## src/rtl/mem_unit_pkg.sv

```systemverilog
// mem_unit_pkg: shared widths, stack-pointer register index and memory FSM state encoding
package mem_unit_pkg;
    localparam int CPU_DATA_W = 32;
    localparam int CPU_ADDR_W = 16;
    localparam int CPU_REG_W  = 5;
    localparam logic [CPU_REG_W-1:0] SP_REG = 5'h1B;
    typedef enum logic {IDLE, ACCESS} mem_state_t;
endpackage

```

## src/rtl/mem_fsm.sv

```systemverilog
// mem_fsm: data-memory request/stall state machine
//   in : clk, rst_n (sync, active-low), new_op (EX presents a memory op), dmem_ack
//   out: dmem_req (access outstanding), mem_stall (hold upstream)
module mem_fsm
    import mem_unit_pkg::*;
(
    input  logic clk,
    input  logic rst_n,
    input  logic new_op,
    input  logic dmem_ack,
    output logic dmem_req,
    output logic mem_stall
);
    mem_state_t state, next;
    assign dmem_req  = state == ACCESS;
    assign mem_stall = dmem_req & ~dmem_ack;
    always_ff @(posedge clk) begin
        if (!rst_n) state <= IDLE;
        else        state <= next;
    end
    // Capture only happens when not stalled, so a stall keeps ACCESS and an
    // unstalled edge enters ACCESS exactly when a new memory op is captured.
    always_comb begin
        next = IDLE;
        if (mem_stall || new_op) next = ACCESS;
    end
endmodule

```

## src/rtl/mem_unit.sv

```systemverilog
// mem_unit: EX/MEM pipeline register, data-memory access stage and WB register
//   in : clk, rst_n (sync, active-low), ex_valid and the EX control/data *_in fields,
//        EX_out, MemWrite_data_in, sp_in, dmem_rdata, dmem_ack
//   out: mem_stall, dmem_req/we/addr/wdata, wb_valid/RegWrite/DestReg/data/pop/branch,
//        ret_pc_valid, ret_pc
module mem_unit
    import mem_unit_pkg::*;
#(
    parameter int DATA_W = CPU_DATA_W,
    parameter int ADDR_W = CPU_ADDR_W,
    parameter int REG_W  = CPU_REG_W
) (
    input  logic              clk,
    input  logic              rst_n,
    input  logic              ex_valid,
    input  logic              RegWrite_in,
    input  logic              MemWrite_in,
    input  logic              MemRead_in,
    input  logic              MemToReg_in,
    input  logic              MemSrc_in,
    input  logic [REG_W-1:0]  DestReg_in,
    input  logic [DATA_W-1:0] EX_out,
    input  logic [DATA_W-1:0] MemWrite_data_in,
    input  logic [DATA_W-1:0] sp_in,
    input  logic              pop_in,
    input  logic              ret_in,
    input  logic              branch_in,
    output logic              mem_stall,
    output logic              dmem_req,
    output logic              dmem_we,
    output logic [ADDR_W-1:0] dmem_addr,
    output logic [DATA_W-1:0] dmem_wdata,
    input  logic [DATA_W-1:0] dmem_rdata,
    input  logic              dmem_ack,
    output logic              wb_valid,
    output logic              wb_RegWrite,
    output logic [REG_W-1:0]  wb_DestReg,
    output logic [DATA_W-1:0] wb_data,
    output logic              wb_pop,
    output logic              wb_branch,
    output logic              ret_pc_valid,
    output logic [DATA_W-1:0] ret_pc
);
    logic              v_q, rw_q, mw_q, mr_q, m2r_q, pop_q, ret_q, br_q;
    logic [REG_W-1:0]  dest_q;
    logic [DATA_W-1:0] ex_q, wd_q;
    logic [ADDR_W-1:0] addr_q;
    logic              ret_hit;
    // Addresses are truncated to ADDR_W; the stack pointer's upper bits never matter.
    logic              unused_sp_hi;
    assign unused_sp_hi = |sp_in[DATA_W-1:ADDR_W];
    mem_fsm u_fsm (
        .clk       (clk),
        .rst_n     (rst_n),
        .new_op    (ex_valid & (MemRead_in | MemWrite_in)),
        .dmem_ack  (dmem_ack),
        .dmem_req  (dmem_req),
        .mem_stall (mem_stall)
    );
    assign dmem_we    = dmem_req & mw_q;
    assign dmem_addr  = dmem_req ? addr_q : '0;
    assign dmem_wdata = dmem_req ? wd_q : '0;
    // A read+write combination is a write, so it never redirects the PC.
    assign ret_hit    = dmem_req & dmem_ack & ret_q & mr_q & ~mw_q;
    always_ff @(posedge clk) begin
        if (!rst_n) begin
            v_q <= 1'b0;
        end else if (!mem_stall) begin
            v_q    <= ex_valid;
            rw_q   <= RegWrite_in;
            mw_q   <= MemWrite_in;
            mr_q   <= MemRead_in;
            m2r_q  <= MemToReg_in;
            pop_q  <= pop_in;
            ret_q  <= ret_in;
            br_q   <= branch_in;
            dest_q <= DestReg_in;
            ex_q   <= EX_out;
            wd_q   <= MemWrite_data_in;
            addr_q <= MemSrc_in ? sp_in[ADDR_W-1:0] : EX_out[ADDR_W-1:0];
        end
    end
    always_ff @(posedge clk) begin
        if (!rst_n) begin
            wb_valid     <= 1'b0;
            wb_RegWrite  <= 1'b0;
            wb_DestReg   <= '0;
            wb_data      <= '0;
            wb_pop       <= 1'b0;
            wb_branch    <= 1'b0;
            ret_pc_valid <= 1'b0;
            ret_pc       <= '0;
        end else begin
            ret_pc_valid <= ret_hit;
            if (ret_hit) ret_pc <= dmem_rdata;
            if (!mem_stall) begin
                wb_valid    <= v_q;
                wb_RegWrite <= rw_q & v_q;
                wb_DestReg  <= dest_q;
                wb_data     <= m2r_q ? dmem_rdata : ex_q;
                wb_pop      <= pop_q;
                wb_branch   <= br_q;
            end else begin
                wb_valid    <= 1'b0;
                wb_RegWrite <= 1'b0;
                wb_pop      <= 1'b0;
                wb_branch   <= 1'b0;
            end
        end
    end
endmodule

```

## config.mk

```make
export PLATFORM = ihp-sg13g2
export DESIGN_NAME = mem_unit
export DESIGN_NICKNAME = d
export VERILOG_FILES = /design/src/rtl/mem_unit_pkg.sv /design/src/rtl/mem_fsm.sv /design/src/rtl/mem_unit.sv
export SDC_FILE = /design/constraint.sdc
export NUM_CORES = 1
export LEC_CHECK = 0
export ABC_AREA = 1
export BUFFER_PORTS_ARGS = -buffer_cell sg13g2_buf_2
export CORE_MARGIN = 20
export CORE_UTILIZATION = 40
export CTS_CLUSTER_DIAMETER = 50
export DETAILED_ROUTE_END_ITERATION = 8
export HOLD_SLACK_MARGIN = 0.12
export PLACE_DENSITY = 0.75
export SLEW_MARGIN = 0
export SYNTH_ARGS = -nofsm -noshare
export SYNTH_HDL_FRONTEND = slang
export SYNTH_SLANG_ARGS = --single-unit
export TNS_END_PERCENT = 20
```

## constraint.sdc

```tcl
create_clock -name clk -period 1.9 [get_ports clk]
set_input_delay 0.38 -clock clk [delete_from_list [all_inputs] [get_ports clk]]
set_output_delay 0.38 -clock clk [all_outputs]
set_load 0.01 [all_outputs]
```

# Word level (Yosys, flattened, before mapping)
# Index checks and enable logic that the tools add are counted.
# totals
regBits,168
inputBits,145
output_inout_bits,125
word_cells,42
# op_classes
n_mux,5
bitwise,13
reduce_logical,3
# ops
op,count
32-bit 2-to-1 mux,2
16-bit 2-to-1 mux,2
1-bit AND,8
1-bit inverter,4
2-bit AND reduction,1
2-bit OR reduction,1
1-bit logical OR,1
1-bit 2-to-1 mux,1
1-bit OR,1

# Depth between registers and ports, before layout
# Gate-level depths: netlist of run 1.
# logic_depth
depth_word,4
ltp_mapped,8
depth_no_buf,5

# Modules after synthesis
# Synthesis of run 1 repeated with hierarchy kept, for this count alone.
# hier_totals
cells_unflattened,830
area_unflattened_um2,14443.8
# modules_own_cells
mod,n_inst,cells_each,area_each_um2,seq_area_each_um2
mem_unit,1,822,14335.0,8181.1
mem_fsm,1,8,108.9,49.0

# Least setup slack after synthesis of run 1
# No wires, ideal clock.
# synth_timing
path_kind,reg2out
startpoint,"reg u_fsm.state, in the netlist u_fsm.dmem_req"
endpoint,out dmem_wdata[20]
arrival_time_ns,0.724
required_time_ns,1.520
setup_slack_ns,0.796
stages_incl_launch_ff,6
path_buffers,3
cell_sequence,dfrbpq_1 buf_8 buf_1 buf_1 nand2_1 inv_1
# synth_via
elab_chain_cells,1
# synth_rtl
item,line_no,text
from (decl),mem_fsm.sv:14,"mem_state_t state, next;"
from (signal assigned),mem_fsm.sv:19,else state <= next;
32-bit 2-to-1 mux,mem_unit.sv:62,assign dmem_wdata = dmem_req ? wd_q : '0;
to (decl),mem_unit.sv:32,"output logic [DATA_W-1:0] dmem_wdata,"
# Every way passes these cells.

# Worst setup path in the final report of run 1
# layout_timing
startpoint,"reg u_fsm.state, in the netlist u_fsm.dmem_req"
endpoint,out dmem_addr[0]
# layout_via
elab_chain_cells,1
# layout_rtl
item,line_no,text
16-bit 2-to-1 mux,mem_unit.sv:61,assign dmem_addr = dmem_req ? addr_q : '0;
to (decl),mem_unit.sv:31,"output logic [ADDR_W-1:0] dmem_addr,"
# Every way passes these cells.

==> results of run 1 <==
[cells in the mapped netlist]
library cell | number | share of area (%)
nand2_1 | 217 | 11
inv_1 | 210 | 7.8
dfrbpq_1 | 168 | 56
o21ai_1 | 134 | 8.3
nor2_1 | 49 | 2.4
a21oi_1 | 45 | 2.8
nor2b_1 | 33 | 2.1
nand2b_1 | 32 | 2.0
nand3_1 | 32 | 2.0
buf_1 | 21 | 1.0
buf_4 | 18 | 1.8
buf_2 | 13 | 0.81
buf_8 | 6 | 0.97
inv_4 | 2 | 0.15
nor3_1 | 2 | 0.12
inv_2 | 1 | 0.050
nand2_2 | 1 | 0.075
nor2_2 | 1 | 0.075
nor2b_2 | 1 | 0.087
tiehi | 1 | 0.050
[power by group through the flow]
stage | clock [W] | combinational [W] | sequential [W]
floorplan | 0 | 0.000458 | 0.00527
global placement | 0 | 0.000771 | 0.00527
detailed placement | 0 | 0.000790 | 0.00528
CTS | 0.00372 | 0.000796 | 0.00525
global route | 0.00387 | 0.000906 | 0.00527
finish | 0.00367 | 0.000794 | 0.00525
[kinds of logic (layout without fill, tap and decap cells)]
family                 after synthesis  after routing
AND/OR/NAND/NOR                    368            368
AO/OA/AOI/OAI                      179            179
flip-flops                         168            168
buffers and inverters              271            608
other                                1            168
[state kept, by name (all words and copies together), names as in the netlist, 5 cells and up]
name and count:
ex_q 32, ret_pc 32, wb_data 32, wd_q 32
addr_q 16, dest_q 5, wb_DestReg 5
[area by class of cell]
| cell class | count | area share [%] |
|---|---|---|
| flip-flops and latches | 168 | 42.0 |
| multi-input cells | 547 | 22.9 |
| repair buffers | 338 | 15.0 |
| clock buffers | 49 | 7.67 |
| tie cells | 168 | 6.22 |
| inverters | 213 | 5.98 |
| clock inverters | 8 | 0.222 |
[through the flow]
step | cell area, sq um | power [W] | hold slack [ns] | cells
final | 19600 | 0.00971 | 0.170 | 1491
after global routing | 19600 | 0.0100 | 0.132 | 1491
after CTS | 19600 | 0.00976 | 0.145 | 1491
after detailed placement | 18100 | 0.00607 | 0.278 | 1434
after global placement | 18100 | 0.00605 | 0.276 | 1434
after floorplan | 15800 | 0.00572 | 0.256 | 1154
[worst reg2reg max path, delay by kind of cell, from the launching register on]
kind,cells,stage delay (ns)
buffers and inverters,4,0.48
AND/OR/NAND/NOR,2,0.36
flip-flops,1,0.23
AO/OA/AOI/OAI,1,0.12
[repair_timing]
| item | CTS | global route |
|---|---|---|
| hold buffers | 0 | 0 |
| setup endpoints to repair | 0 | 8 |
| gates resized for setup | 0 | 2 |
[path summary, 6_finish.rpt]
kind / start / to / slack [ns]
worst max register to register: u_fsm.dmem_req$_SDFF_PN0_ / wb_data[30]$_SDFFE_PN0N_ / 0.57
worst max-delay path: u_fsm.dmem_req$_SDFF_PN0_ / dmem_addr[0] / 0.19
worst min register to register: br_q$_DFFE_PP_ / wb_branch$_SDFF_PP0_ / 0.28
worst min-delay path: EX_out[24] / ex_q[24]$_DFFE_PP_ / 0.17
[per-layer routing]
| metal | share of wire (%) | GRT usage [%] |
|---|---|---|
| Metal5 | 0 | 0 |
| Metal3 | 43 | 12.9 |
| Metal4 | 2.4 | 0 |
| Metal2 | 54 | 20.8 |
==> flow_summary.toml, run 1 <==
[run_status]
status = "complete, but fails checks"
violations = "fanout limit"

[die]
die_x_um = 231
pin_count = 270
rows = 49
die_height_um = 231
taps = 0
start_util_pct = 41.3
dieArea_sq_mm = 0.0533
core_region_area_sq_mm = 0.0353

[sta]
hold_viol = 0
setup_tns_ns = 0
grt_setup_unrepaired = "no"
worst_pin_slew_ns = 0.193
max_freq_ghz = 0.584
drv_fanout = 1
setup_viol_count_final = 0
drv_slew = 0
timing.final.ws_setup_ns = 0.189
period_share_pct = 90.1
skew_ns = 0.00738
max_slew_margin_pct = 92.3
timing.final.crit_period_ns = 1.71

[global_route]
grt_usage_pct = 8.22
grt-ovfl-total = 0
grt_start_max_net_pins = 17
grt_pass1_wl_mm = 50.3
grt_antenna_before_repair = 0
grt_pass1_vias = 7288

[setup_path]
critical-path-max-stage-delay_ns = 0.23
crit_path_end_kind = "output port"
path_cells = "buf_2 -> buf_1 -> buf_1 -> nand2_1 -> inv_1 -> buf_2"
arrival_ns = 1.33
cp_slowest_cell = "dfrbpq_2"
cp.depth = 6
crit_type = "register to output port"
path_delay_family = "buffers and inverters"
critPathMaxFanout = 8
ff2ff_path_depth = 7
required_ns = 1.52
startpoint_type = "register"
cp_num_buf_inv = 5

[cts]
clockBufferDepth = 3
cts-buffers-inserted = 49
tritoncts = "done"
post-cts-setup-buffer-count = 0
clk_latency_ns = 0.37
htreeDepth = 5
cts-root-buf = "buf_8"
clk_pin_slew_ns = 0.03
cts.sinks = 168

[finish]
fillers = 2043
layout_common_cells = "buf_2 (258), inv_1 (218), nand2_1 (217)"
final_util_pct = 55.5
final_common_cell = "buf_2"
multiInputGateArea_sq_mm = 0.00449
synthToLayoutAreaGrowth_pct = 34.5
fin_nets = 1630
drive_gt1_share_pct = 21.2
n_antenna_cell = 0
seq_area_sq_mm = 0.00823

[detailed_routing]
drtPass1Iterations = 4
detail-route-antenna-nets = 0
via_count = 7072
drc = 0
drt_iter0_markers = 354
routed_wirelength_mm = 33.2
wl_per_cell_um = 22.2
wl_metal4_um = 807
wl_metal2_mm = 18.0
drt-vias-per-instance = 4.74
wl_metal3_mm = 14.4

[logic_synthesis]
synthMuxAreaShare_pct = 0
synth_cell_types = 20
synth_xor_area_share_pct = 0
yosys.area_share.simple_pct = 19.7
yosys_warnings = 1
netlist_area_sq_mm = 0.0146
synth_comb_area_leader = "simple AND/OR/NAND/NOR gates"
synth-seq-cells = 168
post_synth.cell_area_avg_sq_um = 14.8
ys_seq_area_share_pct = 56.5
synthCells = 987
synth-compound-area-share_pct = 11.1

[power_and_ir_drop]
p_per_area_mw_per_mm2 = 495
seqPwrFrac_pct = 54.0
power.switching_w = 0.00173
irDropWorstVdd_v = 0.00927
leakage_nw = 1080
clkPwrFrac_pct = 37.8
switching_share_pct = 17.8
power.internal_w = 0.00797
power_frac_comb_pct = 8.2

[place]
post-place-ws_ns = 0.329
place.gp.congestion = 0.579
port_buffers = 253
dpl.hpwl_mm = 27.1

[min_path]
hold_path_class = "primary input to register"
whs_path_depth = 3

[job]
cap_violations = 0
(Power assumes the default switching activity.)
==> inputs of run 2 (changes only) <==
--- a/config.mk
+++ b/config.mk
@@ -8,11 +8,11 @@
 export ABC_AREA = 1
 export BUFFER_PORTS_ARGS = -buffer_cell sg13g2_buf_2
 export CORE_MARGIN = 20
-export CORE_UTILIZATION = 40
+export CORE_UTILIZATION = 32
 export CTS_CLUSTER_DIAMETER = 50
 export DETAILED_ROUTE_END_ITERATION = 8
 export HOLD_SLACK_MARGIN = 0.12
-export PLACE_DENSITY = 0.75
+export PLACE_DENSITY = 0.64
 export SLEW_MARGIN = 0
 export SYNTH_ARGS = -nofsm -noshare
 export SYNTH_HDL_FRONTEND = slang
==> flow_summary.toml, run 2 (synthesis gave the netlist of run 1 again) <==
[setup_path]
required_ns = 1.52
critical-path-max-stage-delay_ns = 0.25
arrival_ns = 1.32
crit_path_end_kind = "output port"
critPathMostFrequentCell = "buf_1"
path_cells = "buf_1 -> buf_1 -> buf_1 -> nand2_1 -> inv_1 -> buf_2"
cp_slowest_cell = "dfrbpq_2"
critPathMaxFanout = 7
crit_type = "register to output port"
path_delay_family = "buffers and inverters"
cp_num_buf_inv = 5
startpoint_type = "register"

[sta]
setup_viol_count_final = 0
period_share_pct = 89.5
setup_tns_ns = 0
timing.final.crit_period_ns = 1.70
drv_slew = 0
max_freq_ghz = 0.588
grt_setup_unrepaired = "no"
holdWs_ns = 0.173
skew_ns = 0.00578
max_slew_margin_pct = 87.0
worst_pin_slew_ns = 0.327
hold_viol = 0
drv_fanout = 1

[detailed_routing]
drt_iter0_markers = 317
wl_per_cell_um = 23.0
drtPass1Iterations = 4
detail-route-antenna-nets = 0
drc = 0
via_count = 6995
drt-vias-per-instance = 4.69
routed_wirelength_mm = 34.2

[global_route]
grt_pass1_vias = 7367
grt-ovfl-total = 0
grt_usage_pct = 7.10
grt_start_max_net_pins = 17
grt_antenna_before_repair = 0
grt_pass1_wl_mm = 51.6

[die]
dieArea_sq_mm = 0.0642
die_x_um = 253
taps = 0
pin_count = 270
die_height_um = 253
start_util_pct = 32.9
core_region_area_sq_mm = 0.0443
rows = 55

[run_status]
violations = "fanout limit"
status = "complete, but fails checks"

[cts]
clk_pin_slew_ns = 0.03
htreeDepth = 5
tritoncts = "done"
cts.sinks = 168
clockBufferDepth = 3
post-cts-setup-buffer-count = 0
cts-buffers-inserted = 49
clk_latency_ns = 0.37
cts-root-buf = "buf_8"
cts_hold_buf = 0

[min_path]
hold_path_class = "primary input to register"

[place]
dpl.hpwl_mm = 28.1
port_buffers = 253
place.gp.congestion = 0.560

[power_and_ir_drop]
irDropWorstVdd_v = 0.00915
leakage_nw = 1640
p_per_area_mw_per_mm2 = 498

[finish]
n_antenna_cell = 0
final_util_pct = 44.2
final_common_cell = "buf_2"
synthToLayoutAreaGrowth_pct = 34.5
layout_common_cells = "buf_2 (259), inv_1 (218), nand2_1 (217)"
drive_gt1_share_pct = 21.3
fin_nets = 1629

[job]
cap_violations = 0
run 2: cell count changes in the layout (fill, tap and decap cells not counted), sizes merged:
cell,delta
buf,-1
run 2: repair_timing:
action	in CTS	in global routing
endpoints found under the hold margin	0	0
gates resized for setup	0	1
endpoints found under the setup margin	0	7
run 2: worst paths after layout:
kind                                   from                      end  slack, ns  cells after the start
setup / recovery  u_fsm.dmem_req$_SDFF_PN0_           dmem_wdata[14]       0.20                      6
setup reg to reg  u_fsm.dmem_req$_SDFF_PN0_  ret_pc[18]$_SDFFE_PN0P_       0.52                      7
hold / removal                    branch_in           br_q$_DFFE_PP_       0.17                      3
hold reg to reg             pop_q$_DFFE_PP_        wb_pop$_SDFF_PP0_       0.28                      2
run 2: layout make-up:
type | count | area (sq um)
tie | 168 | 1220
inverter | 213 | 1170
clock buffer | 49 | 1500
multi-input combinational | 547 | 4490
sequential | 168 | 8230
fill | 2796 | 24700
timing repair buffer | 337 | 2940
clock inverter | 8 | 43.5
run 2: stage by stage:
stage               total power (W)  setup WS (ns)  std cells  instance area [sq um]
global placement            0.00606          0.397       1433                  18000
global route                 0.0101         0.0154       1490                  19600
detailed placement          0.00608          0.362       1433                  18000
floorplan                   0.00572          0.796       1154                  15800
finish                      0.00975          0.200       1490                  19600
CTS                         0.00983         0.0152       1490                  19600
run 2: worst register-to-register path, stage delays in order (launching register included):
cell and delay, ns:
dfrbpq_2 0.25, nand2_1 0.07, nor2b_1 0.27, nand2_2 0.23
buf_4 0.15, buf_1 0.13, nand2b_1 0.07, nor2b_1 0.09
run 2: layer usage:
metal | wire (um) | vias up | GRT usage (%)
Metal5 | 6 | - | 0
Metal4 | 455 | 3 | 0.0874
Metal3 | 15800 | 58 | 11.9
Metal2 | 17900 | 3004 | 17.0
Metal1 | - | 3930 | -
run 2: power by group:
part / switching [W] / internal (W) / total, W
combinational: 0.000469 / 0.000324 / 0.000793
sequential: 0.000106 / 0.00514 / 0.00524
clock: 0.00120 / 0.00251 / 0.00371
==> inputs of run 3 (changes only) <==
--- a/config.mk
+++ b/config.mk
@@ -8,11 +8,11 @@
 export ABC_AREA = 1
 export BUFFER_PORTS_ARGS = -buffer_cell sg13g2_buf_2
 export CORE_MARGIN = 20
-export CORE_UTILIZATION = 32
+export CORE_UTILIZATION = 48
 export CTS_CLUSTER_DIAMETER = 50
 export DETAILED_ROUTE_END_ITERATION = 8
 export HOLD_SLACK_MARGIN = 0.12
-export PLACE_DENSITY = 0.64
+export PLACE_DENSITY = 0.86
 export SLEW_MARGIN = 0
 export SYNTH_ARGS = -nofsm -noshare
 export SYNTH_HDL_FRONTEND = slang
==> flow_summary.toml, run 3 (synthesis gave the netlist of run 1 again) <==
[cts]
htreeDepth = 5
clk_latency_ns = 0.37
cts_hold_buf = 0
cts-buffers-inserted = 49
clk_pin_slew_ns = 0.03
tritoncts = "done"
cts-root-buf = "buf_8"
clockBufferDepth = 3
cts.sinks = 168

[setup_path]
crit_path_end_kind = "output port"
required_ns = 1.52
crit_type = "register to output port"
arrival_ns = 1.34
critPathMaxFanout = 8
startpoint_type = "register"

[power_and_ir_drop]
p_per_area_mw_per_mm2 = 494
power.internal_w = 0.00797
irDropWorstVdd_v = 0.00835
seqPwrFrac_pct = 54.1
clkPwrFrac_pct = 37.6
power.switching_w = 0.00172
switching_share_pct = 17.7
leakage_nw = 752
power_frac_comb_pct = 8.3

[finish]
synthToLayoutAreaGrowth_pct = 34.6
fin_nets = 1630
final_common_cell = "buf_2"
final_area_sq_mm = 0.0196
final_util_pct = 66.3
fillers = 1480
drive_gt1_share_pct = 20.9
layout_common_cells = "buf_2 (255), inv_1 (218), nand2_1 (217)"
n_antenna_cell = 0

[place]
dpl.hpwl_mm = 27.0
port_buffers = 253
dpl_cell_area_sq_mm = 0.0181
place.gp.congestion = 0.581

[job]
cap_violations = 0

[detailed_routing]
routed_wirelength_mm = 32.9
wl_per_cell_um = 22.1
drt_iter0_markers = 434
drtPass1Iterations = 5
drt-vias-per-instance = 4.85
drc = 0
via_count = 7230
detail-route-antenna-nets = 0

[sta]
timing.final.crit_period_ns = 1.72
holdWs_ns = 0.176
max_freq_ghz = 0.583
worst_pin_slew_ns = 0.322
skew_ns = 0.00797
drv_slew = 0
period_share_pct = 90.3
max_slew_margin_pct = 87.2
setup_viol_count_final = 0
drv_fanout = 1
hold_viol = 0
grt_setup_unrepaired = "no"
setup_tns_ns = 0

[die]
taps = 0
pin_count = 270
die_x_um = 214
dieArea_sq_mm = 0.0459
rows = 45
core_region_area_sq_mm = 0.0296
die_height_um = 214
start_util_pct = 49.3

[global_route]
grt_usage_pct = 9.58
grt_pass1_wl_mm = 49.5
grt_pass1_vias = 7202
grt_start_max_net_pins = 17
grt-ovfl-total = 0
grt_antenna_before_repair = 0

[run_status]
status = "complete, but fails checks"
violations = "fanout limit"

[min_path]
hold_path_class = "primary input to register"
run 3: cell types whose count changed in the layout (fill, tap and decap cells not counted), sizes merged:
cell and change:
buf +1
run 3: per-stage QoR:
stage | std cells | total power, W | setup WS (ns)
after global placement | 1434 | 0.00604 | 0.323
after CTS | 1491 | 0.00974 | 0.0836
after detailed placement | 1434 | 0.00607 | 0.304
after global routing | 1491 | 0.0100 | 0.00626
final | 1491 | 0.00969 | 0.185
after floorplan | 1154 | 0.00572 | 0.796
run 3: repair_timing:
item	in CTS	in global routing
setup endpoints to repair	0	15
setup buffers	0	0
resized for setup	0	2
run 3: critical path, cell delays in order (launching register included):
cell	delay, ns
dfrbpq_1	0.24
buf_2	0.16
buf_1	0.16
buf_1	0.19
nand2_1	0.09
inv_1	0.05
buf_2	0.08
run 3: final timing paths:
check / from / endpoint / slack, ns / cells after the start
hold reg to reg: rw_q$_DFFE_PP_ / wb_RegWrite$_SDFF_PP0_ / 0.28 / 2
hold / removal: MemWrite_data_in[31] / wd_q[31]$_DFFE_PP_ / 0.18 / 3
setup / recovery: u_fsm.dmem_req$_SDFF_PN0_ / dmem_wdata[29] / 0.18 / 6
setup reg to reg: u_fsm.dmem_req$_SDFF_PN0_ / ret_pc[1]$_SDFFE_PN0P_ / 0.57 / 7
run 3: layout make-up:
type | count | area, sq um | share of cell area [%]
inverters | 213 | 1170 | 5.98
tie cells | 168 | 1220 | 6.22
repair buffers | 338 | 2950 | 15.0
multi-input cells | 547 | 4490 | 22.9
clock buffers | 49 | 1500 | 7.67
flip-flops and latches | 168 | 8230 | 42.0
clock inverters | 8 | 43.5 | 0.222
run 3: routing by layer:
metal | vias to the layer above | share of wire, % | GRT usage (%) | wire, um
Metal2 | 3104 | 54 | 25.4 | 17800
Metal3 | 191 | 41 | 14.2 | 13500
Metal4 | 0 | 4.8 | 0 | 1590
Metal5 | - | 0 | 0 | 0
Metal1 | 3935 | - | - | -
run 3: power by group through the flow:
stage	clock network [W]	logic (W)	registers [W]
after CTS	0.00369	0.000798	0.00525
after detailed placement	0	0.000789	0.00528
after global placement	0	0.000766	0.00527
after global routing	0.00386	0.000905	0.00527
final	0.00365	0.000800	0.00525
after floorplan	0	0.000458	0.00527
